[src/rtl/muldiv_unit_if.sv]
// ----------------------------------------------------------------------------
// muldiv_unit_if
//   Request/result bundle between the execute stage and the multiply/divide
//   unit.
//   master (execute stage): drives start, op, a, b, cancel; observes busy,
//                           done, hi, lo.
//   slave  (muldiv_unit)  : the mirror image.
//   Signals:
//     start  - request, honoured only while busy is low
//     op     - 0 MULT, 1 MULTU, 2 DIV, 3 DIVU, 4 MTHI, 5 MTLO, 6/7 no-op
//     a, b   - rs / rt operands
//     cancel - pipeline flush; aborts an in-flight operation
//     busy   - iterative operation in flight (pipeline stall)
//     done   - one-cycle pulse after HI/LO take an iterative result
//     hi, lo - architectural HI/LO registers
// ----------------------------------------------------------------------------
interface muldiv_unit_if #(
  parameter int WIDTH = 32
);
  logic             start;
  logic [2:0]       op;
  logic [WIDTH-1:0] a;
  logic [WIDTH-1:0] b;
  logic             cancel;
  logic             busy;
  logic             done;
  logic [WIDTH-1:0] hi;
  logic [WIDTH-1:0] lo;

  modport master (
    output start, op, a, b, cancel,
    input  busy, done, hi, lo
  );

  modport slave (
    input  start, op, a, b, cancel,
    output busy, done, hi, lo
  );
endinterface

[src/rtl/muldiv_unit.sv]
// ----------------------------------------------------------------------------
// muldiv_unit
//   Iterative multiply/divide unit owning the HI/LO registers. Signed and
//   unsigned multiply (shift-add) and divide (restoring) run on operand
//   magnitudes for WIDTH cycles, then a single FIX cycle applies the result
//   signs and writes HI/LO. MTHI/MTLO write HI/LO directly while idle.
//   Ports:
//     clk - rising-edge clock
//     rst - synchronous, active-low reset
//     bus - muldiv_unit_if slave modport (see interface header)
// ----------------------------------------------------------------------------
module muldiv_unit #(
  parameter int WIDTH = 32
) (
  input  logic          clk,
  input  logic          rst,
  muldiv_unit_if.slave  bus
);

  localparam int              CW   = (WIDTH > 1) ? $clog2(WIDTH) : 1;
  localparam logic [CW-1:0]   LAST = CW'(WIDTH - 1);
  localparam logic [2:0]      OP_MTHI = 3'd4;
  localparam logic [2:0]      OP_MTLO = 3'd5;

  typedef enum logic [1:0] {
    IDLE,
    CALC,
    FIX
  } state_t;

  state_t             state_q, state_d;
  logic [CW-1:0]      count_q;
  logic [2*WIDTH-1:0] acc_q;       // mult: {partial, multiplier}; div: {remainder, dividend/quotient}
  logic [WIDTH-1:0]   operand_q;   // multiplicand or divisor magnitude
  logic               div_q;
  logic               res_neg_q;   // negate product / quotient
  logic               rem_neg_q;   // negate remainder
  logic [WIDTH-1:0]   hi_q, lo_q;
  logic               done_q;

  // Request decode on the live inputs.
  logic             op_signed, op_div, a_neg, b_neg;
  logic [WIDTH-1:0] mag_a, mag_b;

  always_comb begin
    op_signed = ~bus.op[0];
    op_div    = bus.op[1];
    a_neg     = op_signed & bus.a[WIDTH-1];
    b_neg     = op_signed & bus.b[WIDTH-1];
    mag_a     = a_neg ? (~bus.a + 1'b1) : bus.a;
    mag_b     = b_neg ? (~bus.b + 1'b1) : bus.b;
  end

  // FSM next-state and control strobes.
  logic accept, mt_hi_we, mt_lo_we, commit;

  // NOTE: every always_comb output gets a default first so no path through
  // the case/if tree leaves it unassigned, which would infer a latch.
  always_comb begin
    state_d  = state_q;
    accept   = 1'b0;
    mt_hi_we = 1'b0;
    mt_lo_we = 1'b0;
    commit   = 1'b0;
    case (state_q)
      IDLE: begin
        // A cancel in IDLE swallows a same-cycle start.
        if (bus.start && !bus.cancel) begin
          if (!bus.op[2]) begin
            accept  = 1'b1;
            state_d = CALC;
          end else if (bus.op == OP_MTHI) begin
            mt_hi_we = 1'b1;
          end else if (bus.op == OP_MTLO) begin
            mt_lo_we = 1'b1;
          end
        end
      end
      CALC: begin
        if (bus.cancel)            state_d = IDLE;
        else if (count_q == LAST)  state_d = FIX;
      end
      FIX: begin
        state_d = IDLE;
        commit  = ~bus.cancel;
      end
      default: state_d = IDLE;
    endcase
  end

  // One iteration of the datapath.
  logic [WIDTH:0]     mul_sum;
  logic [WIDTH:0]     rem_sh;
  logic [WIDTH:0]     rem_diff;
  logic [2*WIDTH-1:0] acc_step;

  always_comb begin
    mul_sum  = {1'b0, acc_q[2*WIDTH-1:WIDTH]} + {1'b0, operand_q};
    // Partial remainder shifted left with the next dividend bit brought in.
    rem_sh   = acc_q[2*WIDTH-1:WIDTH-1];
    rem_diff = rem_sh - {1'b0, operand_q};
    acc_step = acc_q;
    if (div_q) begin
      // rem_sh < 2*divisor, so the MSB of the difference is a clean borrow.
      if (!rem_diff[WIDTH]) acc_step = {rem_diff[WIDTH-1:0], acc_q[WIDTH-2:0], 1'b1};
      else                  acc_step = {rem_sh[WIDTH-1:0],   acc_q[WIDTH-2:0], 1'b0};
    end else begin
      if (acc_q[0]) acc_step = {mul_sum, acc_q[WIDTH-1:1]};
      else          acc_step = {1'b0, acc_q[2*WIDTH-1:1]};
    end
  end

  // Sign fix-up applied in the FIX cycle.
  logic [2*WIDTH-1:0] prod_fix;
  logic [WIDTH-1:0]   quo_fix, rem_fix, fix_hi, fix_lo;

  always_comb begin
    prod_fix = res_neg_q ? (~acc_q + 1'b1) : acc_q;
    quo_fix  = res_neg_q ? (~acc_q[WIDTH-1:0] + 1'b1) : acc_q[WIDTH-1:0];
    rem_fix  = rem_neg_q ? (~acc_q[2*WIDTH-1:WIDTH] + 1'b1) : acc_q[2*WIDTH-1:WIDTH];
    fix_hi   = div_q ? rem_fix : prod_fix[2*WIDTH-1:WIDTH];
    fix_lo   = div_q ? quo_fix : prod_fix[WIDTH-1:0];
  end

  always_ff @(posedge clk) begin
    if (!rst) state_q <= IDLE;
    else      state_q <= state_d;
  end

  // NOTE: sequential state uses non-blocking assignments only, so every
  // register samples the pre-edge values regardless of statement order.
  // NOTE: the working registers (acc_q, operand_q, flags) are reset along
  // with HI/LO; they are few and a known start keeps X out of simulation.
  always_ff @(posedge clk) begin
    if (!rst) begin
      count_q   <= '0;
      acc_q     <= '0;
      operand_q <= '0;
      div_q     <= 1'b0;
      res_neg_q <= 1'b0;
      rem_neg_q <= 1'b0;
      hi_q      <= '0;
      lo_q      <= '0;
      done_q    <= 1'b0;
    end else begin
      done_q <= commit;
      if (accept) begin
        count_q   <= '0;
        div_q     <= op_div;
        operand_q <= op_div ? mag_b : mag_a;
        acc_q     <= {{WIDTH{1'b0}}, (op_div ? mag_a : mag_b)};
        // A zero divisor keeps the quotient at all-ones; the remainder path
        // then reproduces the original dividend on its own.
        res_neg_q <= (a_neg ^ b_neg) & ~(op_div & (bus.b == '0));
        rem_neg_q <= a_neg;
      end
      if (mt_hi_we) hi_q <= bus.a;
      if (mt_lo_we) lo_q <= bus.a;
      if (state_q == CALC && !bus.cancel) begin
        acc_q   <= acc_step;
        count_q <= count_q + 1'b1;
      end
      if (commit) begin
        hi_q <= fix_hi;
        lo_q <= fix_lo;
      end
    end
  end

  assign bus.busy = (state_q != IDLE);
  assign bus.done = done_q;
  assign bus.hi   = hi_q;
  assign bus.lo   = lo_q;

endmodule

[src/flat_wrapper.sv]
// flat-port wrapper written by rule: the top's interface ports become plain ports
module muldiv_unit_flat 
#(
  parameter int WIDTH = 32
)
  (clk, rst, bus_start, bus_op, bus_a, bus_b, bus_cancel, bus_busy, bus_done, bus_hi, bus_lo);
  muldiv_unit_if #(.WIDTH(WIDTH)) bus_i ();
  input  logic clk;
  input  logic rst;
  input wire logic [$bits(bus_i.start)-1:0] bus_start;
  input wire logic [$bits(bus_i.op)-1:0] bus_op;
  input wire logic [$bits(bus_i.a)-1:0] bus_a;
  input wire logic [$bits(bus_i.b)-1:0] bus_b;
  input wire logic [$bits(bus_i.cancel)-1:0] bus_cancel;
  output wire logic [$bits(bus_i.busy)-1:0] bus_busy;
  output wire logic [$bits(bus_i.done)-1:0] bus_done;
  output wire logic [$bits(bus_i.hi)-1:0] bus_hi;
  output wire logic [$bits(bus_i.lo)-1:0] bus_lo;
  assign bus_i.start = bus_start;
  assign bus_i.op = bus_op;
  assign bus_i.a = bus_a;
  assign bus_i.b = bus_b;
  assign bus_i.cancel = bus_cancel;
  assign bus_busy = bus_i.busy;
  assign bus_done = bus_i.done;
  assign bus_hi = bus_i.hi;
  assign bus_lo = bus_i.lo;
  muldiv_unit #(.WIDTH(WIDTH)) u_core (.clk(clk), .rst(rst), .bus(bus_i));
endmodule
[config.mk]
export PLATFORM = asap7
export DESIGN_NAME = muldiv_unit_flat
export DESIGN_NICKNAME = d
export VERILOG_FILES = /design/src/rtl/muldiv_unit_if.sv /design/src/rtl/muldiv_unit.sv /design/src/flat_wrapper.sv
export SDC_FILE = /design/constraint.sdc
export NUM_CORES = 1
export LEC_CHECK = 0
export BUFFER_PORTS_ARGS = -buffer_cell BUFx4_ASAP7_75t_R
export CAP_MARGIN = 20
export CORE_UTILIZATION = 45
export CORNER = BC
export CTS_CLUSTER_DIAMETER = 15
export DETAILED_ROUTE_END_ITERATION = 8
export GPL_ROUTABILITY_DRIVEN = 0
export HOLD_SLACK_MARGIN = 8.0
export PLACE_DENSITY_LB_ADDON = 0.25
export SYNTH_ARGS = -nofsm -noshare
export SYNTH_HDL_FRONTEND = slang
export SYNTH_SLANG_ARGS = --single-unit
[constraint.sdc]
# times in ps, capacitances in fF
create_clock -name clk -period 560 [get_ports clk]
set_clock_uncertainty 5 [all_clocks]
set_input_delay 56 -clock clk [delete_from_list [all_inputs] [get_ports clk]]
set_output_delay 56 -clock clk [all_outputs]
set_load 2 [all_outputs]
# Yosys cells after proc, flatten, opt, wreduce, memory -nomap -nowiden
# Cells that the tools add are included.
dict set report classes {
  n_addsub 8
  multipliers 0
  n_div 0
  n_lt_le_gt_ge 0
  n_eq_ne 8
  shifts 0
  muxes 38
  n_bitwise 13
  n_reduce_logical 10
}
# operator n
set op_table {}
lappend op_table {{two-way mux 32 bit} 12}
lappend op_table {{two-way mux 64 bit} 6}
lappend op_table {{adder 32 x 1 -> 32 bit, second input constant} 4}
lappend op_table {{inverter 32 bit} 4}
lappend op_table {{adder 64 x 1 -> 64 bit, second input constant} 1}
lappend op_table {{inverter 64 bit} 1}
lappend op_table {{adder 32 x 32 -> 33 bit} 1}
lappend op_table {{subtractor 33 x 32 -> 33 bit} 1}
lappend op_table {{zero test 32 bit} 1}
lappend op_table {{two-way mux 1 bit} 13}
lappend op_table {{two-way mux 5 bit} 2}
lappend op_table {{two-way mux 2 bit} 4}
lappend op_table {{nonzero test 2 bit} 4}
lappend op_table {{equality test 3 bit, second input constant} 2}
lappend op_table {{adder 5 x 1 -> 5 bit, second input constant} 1}
lappend op_table {{equality test 5 bit, second input constant} 1}
lappend op_table {{AND 1 bit} 4}
lappend op_table {{case mux 2 bit (2 select lines)} 1}
lappend op_table {{inequality test 3 x 2 -> 1 bit, second input constant} 1}
lappend op_table {{inverter 1 bit} 3}
lappend op_table {{AND reduction 3 bit} 1}
lappend op_table {{equality test 2 x 1 -> 1 bit, second input constant} 1}
lappend op_table {{equality test 2 bit, second input constant} 1}
lappend op_table {{logical AND 1 bit} 2}
lappend op_table {{5 further kinds} 5}
dict set report word_totals {
  regBits 171
  latchBits 0
  ram_bits 0
  rom_bits 0
  input_bits 71
  out_inout_bits 66
  elab_cells 87
  memories 0
}

# Logic depth before layout (Yosys ltp)
dict set report logic_depth {
  word_depth 8
  mapped_depth 14
  mapped_depth_nobuf 13
}

# Worst setup path before layout
# No wires, ideal clock.
dict set report synth_path {
  path_type {input to register}
  from {input bus_b[4]}
  to {register u_core.operand_q[26]}
  setup_time_ps 15.0
  arrival_ps 379.2
  required_time_ps 540.0
  slack_ps 160.8
  stages 12
  path_buffers 1
  path_cell_list {OR5x1 -> OR5x1 -> OR5x1 -> OR4x1 -> OR4x1 -> OR4x1 -> BUFx3 -> OR3x1 -> NAND2x1 -> XNOR2x2 -> OA21x2 -> OR2x2}
}
dict set report synth_via {
  elab_chain_cells 4
}
# element line_no
set synth_lines {}
lappend synth_lines {{from (decl)} flat_wrapper.sv:13} ;# input wire logic [$bits(bus_i.b)-1:0] bus_b;
lappend synth_lines {{inverter 32 bit} muldiv_unit.sv:51} ;# mag_b = b_neg ? (~bus.b + 1'b1) : bus.b;
lappend synth_lines {{adder 32 x 1 -> 32 bit} muldiv_unit.sv:51}
lappend synth_lines {{two-way mux 32 bit} muldiv_unit.sv:51}
lappend synth_lines {{two-way mux 32 bit} muldiv_unit.sv:150} ;# operand_q <= op_div ? mag_b : mag_a;
lappend synth_lines {{to (signal assigned)} muldiv_unit.sv:150}
lappend synth_lines {{to (decl)} muldiv_unit.sv:34} ;# logic [WIDTH-1:0] operand_q;
# Every way passes these cells.
# A chain may end at the register's enable or synchronous reset.

# Worst setup path in the final report
dict set report layout_path {
  from {register u_core.operand_q[0]}
  to {register u_core.acc_q[61]}
}
dict set report layout_via {
  elab_chain_cells 4
  word_cells_on_any_way 6
  classes_between {add/sub (2); mux (4)}
}
# element line_no
set layout_lines {}
lappend layout_lines {{subtractor 33 x 32 -> 33 bit or adder 32 x 32 -> 33 bit (tied branches)} {muldiv_unit.sv:101, muldiv_unit.sv:98}}
lappend layout_lines {{two-way mux 64 bit (on tied branches)} {muldiv_unit.sv:105, muldiv_unit.sv:108}}
lappend layout_lines {{two-way mux 64 bit *} muldiv_unit.sv:103} ;# if (div_q) begin
lappend layout_lines {{two-way mux 64 bit *} muldiv_unit.sv:159} ;# if (state_q == CALC && !bus.cancel) begin
lappend layout_lines {{to (signal assigned)} muldiv_unit.sv:151} ;# acc_q <= {{WIDTH{1'b0}}, (op_div ? mag_a : mag_b)};
lappend layout_lines {{to (signal assigned)} muldiv_unit.sv:160} ;# acc_q <= acc_step;
lappend layout_lines {{to (decl)} muldiv_unit.sv:33} ;# logic [2*WIDTH-1:0] acc_q;
# Mark *: on every way between the ends. The rest lies on a longest branch, timed or not.

==> qor.csv <==
stage,metric,value,unit
run_status,status,completed,
setup_path,crit_chain,INVx1 > AND2x2 > FAx1 > MAJx2 > OA211x2 > OA21x2 > OA211x2 > AO21x1 > AO22x1 > BUFx3 > OR2x2 > AND2x2 > XNOR2x2 > AO221x1,
sta,maxSlewViolCount,0,
synthesis,yosys.area.top_type,DFFHQNx1,
synthesis,synth_area_leaders,"DFFHQNx1 19%, XNOR2x2 12%, AO21x1 7.3%",
clocking,cts_sinks,171,
place,io_buffers,136,
clocking,clock_latency,64,ps
setup_path,crit_buf_inv,2,
clocking,cts_setup_buffers,0,
setup_path,cp.required,607,ps
global_routing,grt_max_degree,53,
synthesis,synth.yosys.seq_area_share,0.191,
power_and_ir_drop,netSwitchingFraction,0.314,
clocking,root_buffer,BUFx8,
power_and_ir_drop,clock_power_share,0.365,
floorplan,row_count,88,
sta,fmax,2300,MHz
sta,setup_viol,0,
setup_path,arrival,482,ps
finish,fin_util,0.483,
route,drt_iter0_markers,456,
floorplan,num_io_pins,137,
sta,rsz0062_at_grt,no,
power_and_ir_drop,ir_drop,0.00364,V
global_routing,gr-total-overflow,0,
place,place_area,268,um^2
power_and_ir_drop,leakagePower,0.212,uW
sta,slew-limit-headroom,0.278,
finish,area_growth_syn_to_layout,5.87,%
setup_path,worstPathMaxFanout,24,
setup_path,critPathMaxStageDelay,51,ps
power_and_ir_drop,p_per_area,5570,nW/um^2
floorplan,coreArea,571,um^2
sta,min_period,435,ps
route,drt-m2-wl,2.79,mm
synthesis,ys.warnings.count,1,
clocking,cts_resized,0,
finish,final_cell_mix,"216 x AO21x1, 196 x NAND2x1, 191 x XNOR2x2",
finish,fin_area,276,um^2
setup_path,path_class,flip-flop to flip-flop,
sta,finalSetupTns,0,ps
synthesis,netlist.area_leader.share,0.191,
route,wl_m4,819,um
setup_path,slowest_stage,DFFHQNx1,
global_routing,grt_pass1_vias,18900,
power_and_ir_drop,switchingPower,482,uW
setup_path,path_delay_family,compound AO/OA/AOI/OAI gates,
synthesis,syn_inst,2255,
hold_path,worst_hold_path_type,primary input to flip-flop,
finish,mostFrequentLayoutCell,AO21x1,
finish,nNetsFinal,2318,
synthesis,yosysUniqueCellTypes,39,
synthesis,syn_area,261,um^2
finish,drive_gt1_frac,0.442,
route,wl,7.39,mm
global_routing,grt_usage,0.128,
floorplan,die_x,26.1,um
synthesis,synth.avg_cell_area,0.116,um^2
route,drcViolationCount,0,
finish,num-fill-cells,3005,
setup_path,cp-start-kind,flip-flop,
global_routing,grt_pass1_wl,10.8,mm
power_and_ir_drop,p_seq_frac,0.333,
floorplan,design.die.area,679,um^2
clocking,cts_buffers,17,
place,hpwl,5.61,mm
run,cap_violations,0,
synthesis,ys_ff_latch,171,
route,ant_nets,0,
clocking,cts_buffer_depth,2,
route,drt_pass1_iterations,4,
route,via_count,21600,
floorplan,initial_core_util,0.456,
power_and_ir_drop,comb_power_share,0.302,
power_and_ir_drop,intPower,1050,uW
clocking,cts_tree,built,
sta,worst_pin_slew,231,ps
route,wire_per_inst,3.04,um
clocking,clkSlewWorstSetupHoldPaths,16,ps
synthesis,synth.net_count,2328,
floorplan,die_h,26.1,um
route,wl_m3,3.60,mm
clocking,cts_max_level,4,
finish,n_antenna_cell,0,
sta,hold_viol,0,
route,avgViaCountPerCell,8.87,
clocking,cts_hold_buf,0,
setup_path,crit_path_end_kind,flip-flop,
sta,layout_worst_path_cycle_share,0.776,
[flip-flops by register name, summed over array words and instances, names as in the netlist]
| register | cells |
|---|---|
| u_core.acc_q | 64 |
| u_core.bus.hi | 32 |
| u_core.bus.lo | 32 |
| u_core.operand_q | 32 |
| u_core.count_q | 5 |
| u_core.state_q | 2 |
| u_core.bus.done | 1 |
| u_core.div_q | 1 |
| u_core.rem_neg_q | 1 |
| u_core.res_neg_q | 1 |
[cell usage after synthesis]
cell type,n
AND2x2,177
AND3x1,106
AND4x1,33
AND5x1,14
AO211x2,4
AO21x1,216
AO221x1,44
AO222x2,8
AO22x1,9
AO31x2,1
AO32x1,42
AO33x2,4
AOI211x1,10
AOI21x1,22
AOI221x1,2
AOI22x1,5
BUFx2,187
BUFx3,1
DFFHQNx1,171
FAx1,2
INVx1,168
MAJx2,46
NAND2x1,196
NAND3x1,3
NOR2x1,57
OA211x2,102
OA21x2,137
OA221x2,1
OA222x2,1
OA22x2,4
OA31x2,3
OAI21x1,43
OAI22x1,6
OR2x2,52
OR3x1,88
OR4x1,19
OR5x1,7
XNOR2x2,191
XOR2x2,73
[layer usage]
| metal | global-route usage | vias to the layer above | part of all wire |
|---|---|---|---|
| M7 | 0 | - | 0 |
| M6 | 0 | 0 | 0 |
| M5 | 0.0245 | 2 | 0.024 |
| M4 | 0.0291 | 190 | 0.11 |
| M3 | 0.263 | 1634 | 0.49 |
| M2 | 0.304 | 11900 | 0.38 |
| M1 | - | 7832 | - |
[logic make-up after synthesis]
group / Yosys count / synth area share
flip-flops: 171 / 0.191
XOR/XNOR: 264 / 0.163
AO/OA/AOI/OAI: 664 / 0.282
adder cells (fa/ha/maj): 48 / 0.0247
AND/OR/NAND/NOR: 752 / 0.259
buffers and inverters: 356 / 0.0809
[layout make-up]
class | count | area (um^2) | area share
sequential | 171 | 49.9 | 0.181
timing repair buffer | 159 | 16.0 | 0.0580
clock buffer | 20 | 5.98 | 0.0217
clock inverter | 12 | 1.87 | 0.00677
tap | 176 | 5.13 | 0.0186
multi-input combinational | 1728 | 190 | 0.687
inverter | 168 | 7.36 | 0.0267
[path summary, 6_finish.rpt]
check,startpoint,end,slack [ps],cells past startpoint
worst max register to register,u_core.operand_q[0]$_SDFFE_PN0P_,u_core.acc_q[61]$_SDFFE_PN0P_,125,14
worst max-delay path,u_core.operand_q[0]$_SDFFE_PN0P_,u_core.acc_q[61]$_SDFFE_PN0P_,125,14
worst min-delay path,bus_a[5],u_core.bus.lo[5]$_SDFFE_PN0P_,22,3
worst min register to register,u_core.state_q[1]$_SDFFE_PN0P_,u_core.state_q[1]$_SDFFE_PN0P_,42,1
[stage by stage]
step | worst slack, ps | hold WS [ps] | instances | power [uW]
2_1_floorplan | 161 | 38.9 | 2255 | 909
3_3_place_gp | 116 | 41.3 | 2402 | 981
3_5_place_dp | 112 | 41.4 | 2402 | 983
4_1_cts | 133 | 19.7 | 2434 | 1530
5_1_grt | 117 | 20.2 | 2434 | 1570
6_report | 125 | 22.0 | 2434 | 1540
[worst min-delay path, stage by stage]
cell and delay, ps:
BUFx4 18, OA21x2 17, AO32x1 13
[power by group through the flow]
stage	sequential (uW)	combinational (uW)	clock (uW)
after floorplan	504	404	0
after global placement	525	457	0
after detailed placement	525	458	0
after CTS	511	460	562
after global routing	511	478	579
final	511	465	561
(Power assumes the default switching activity.)
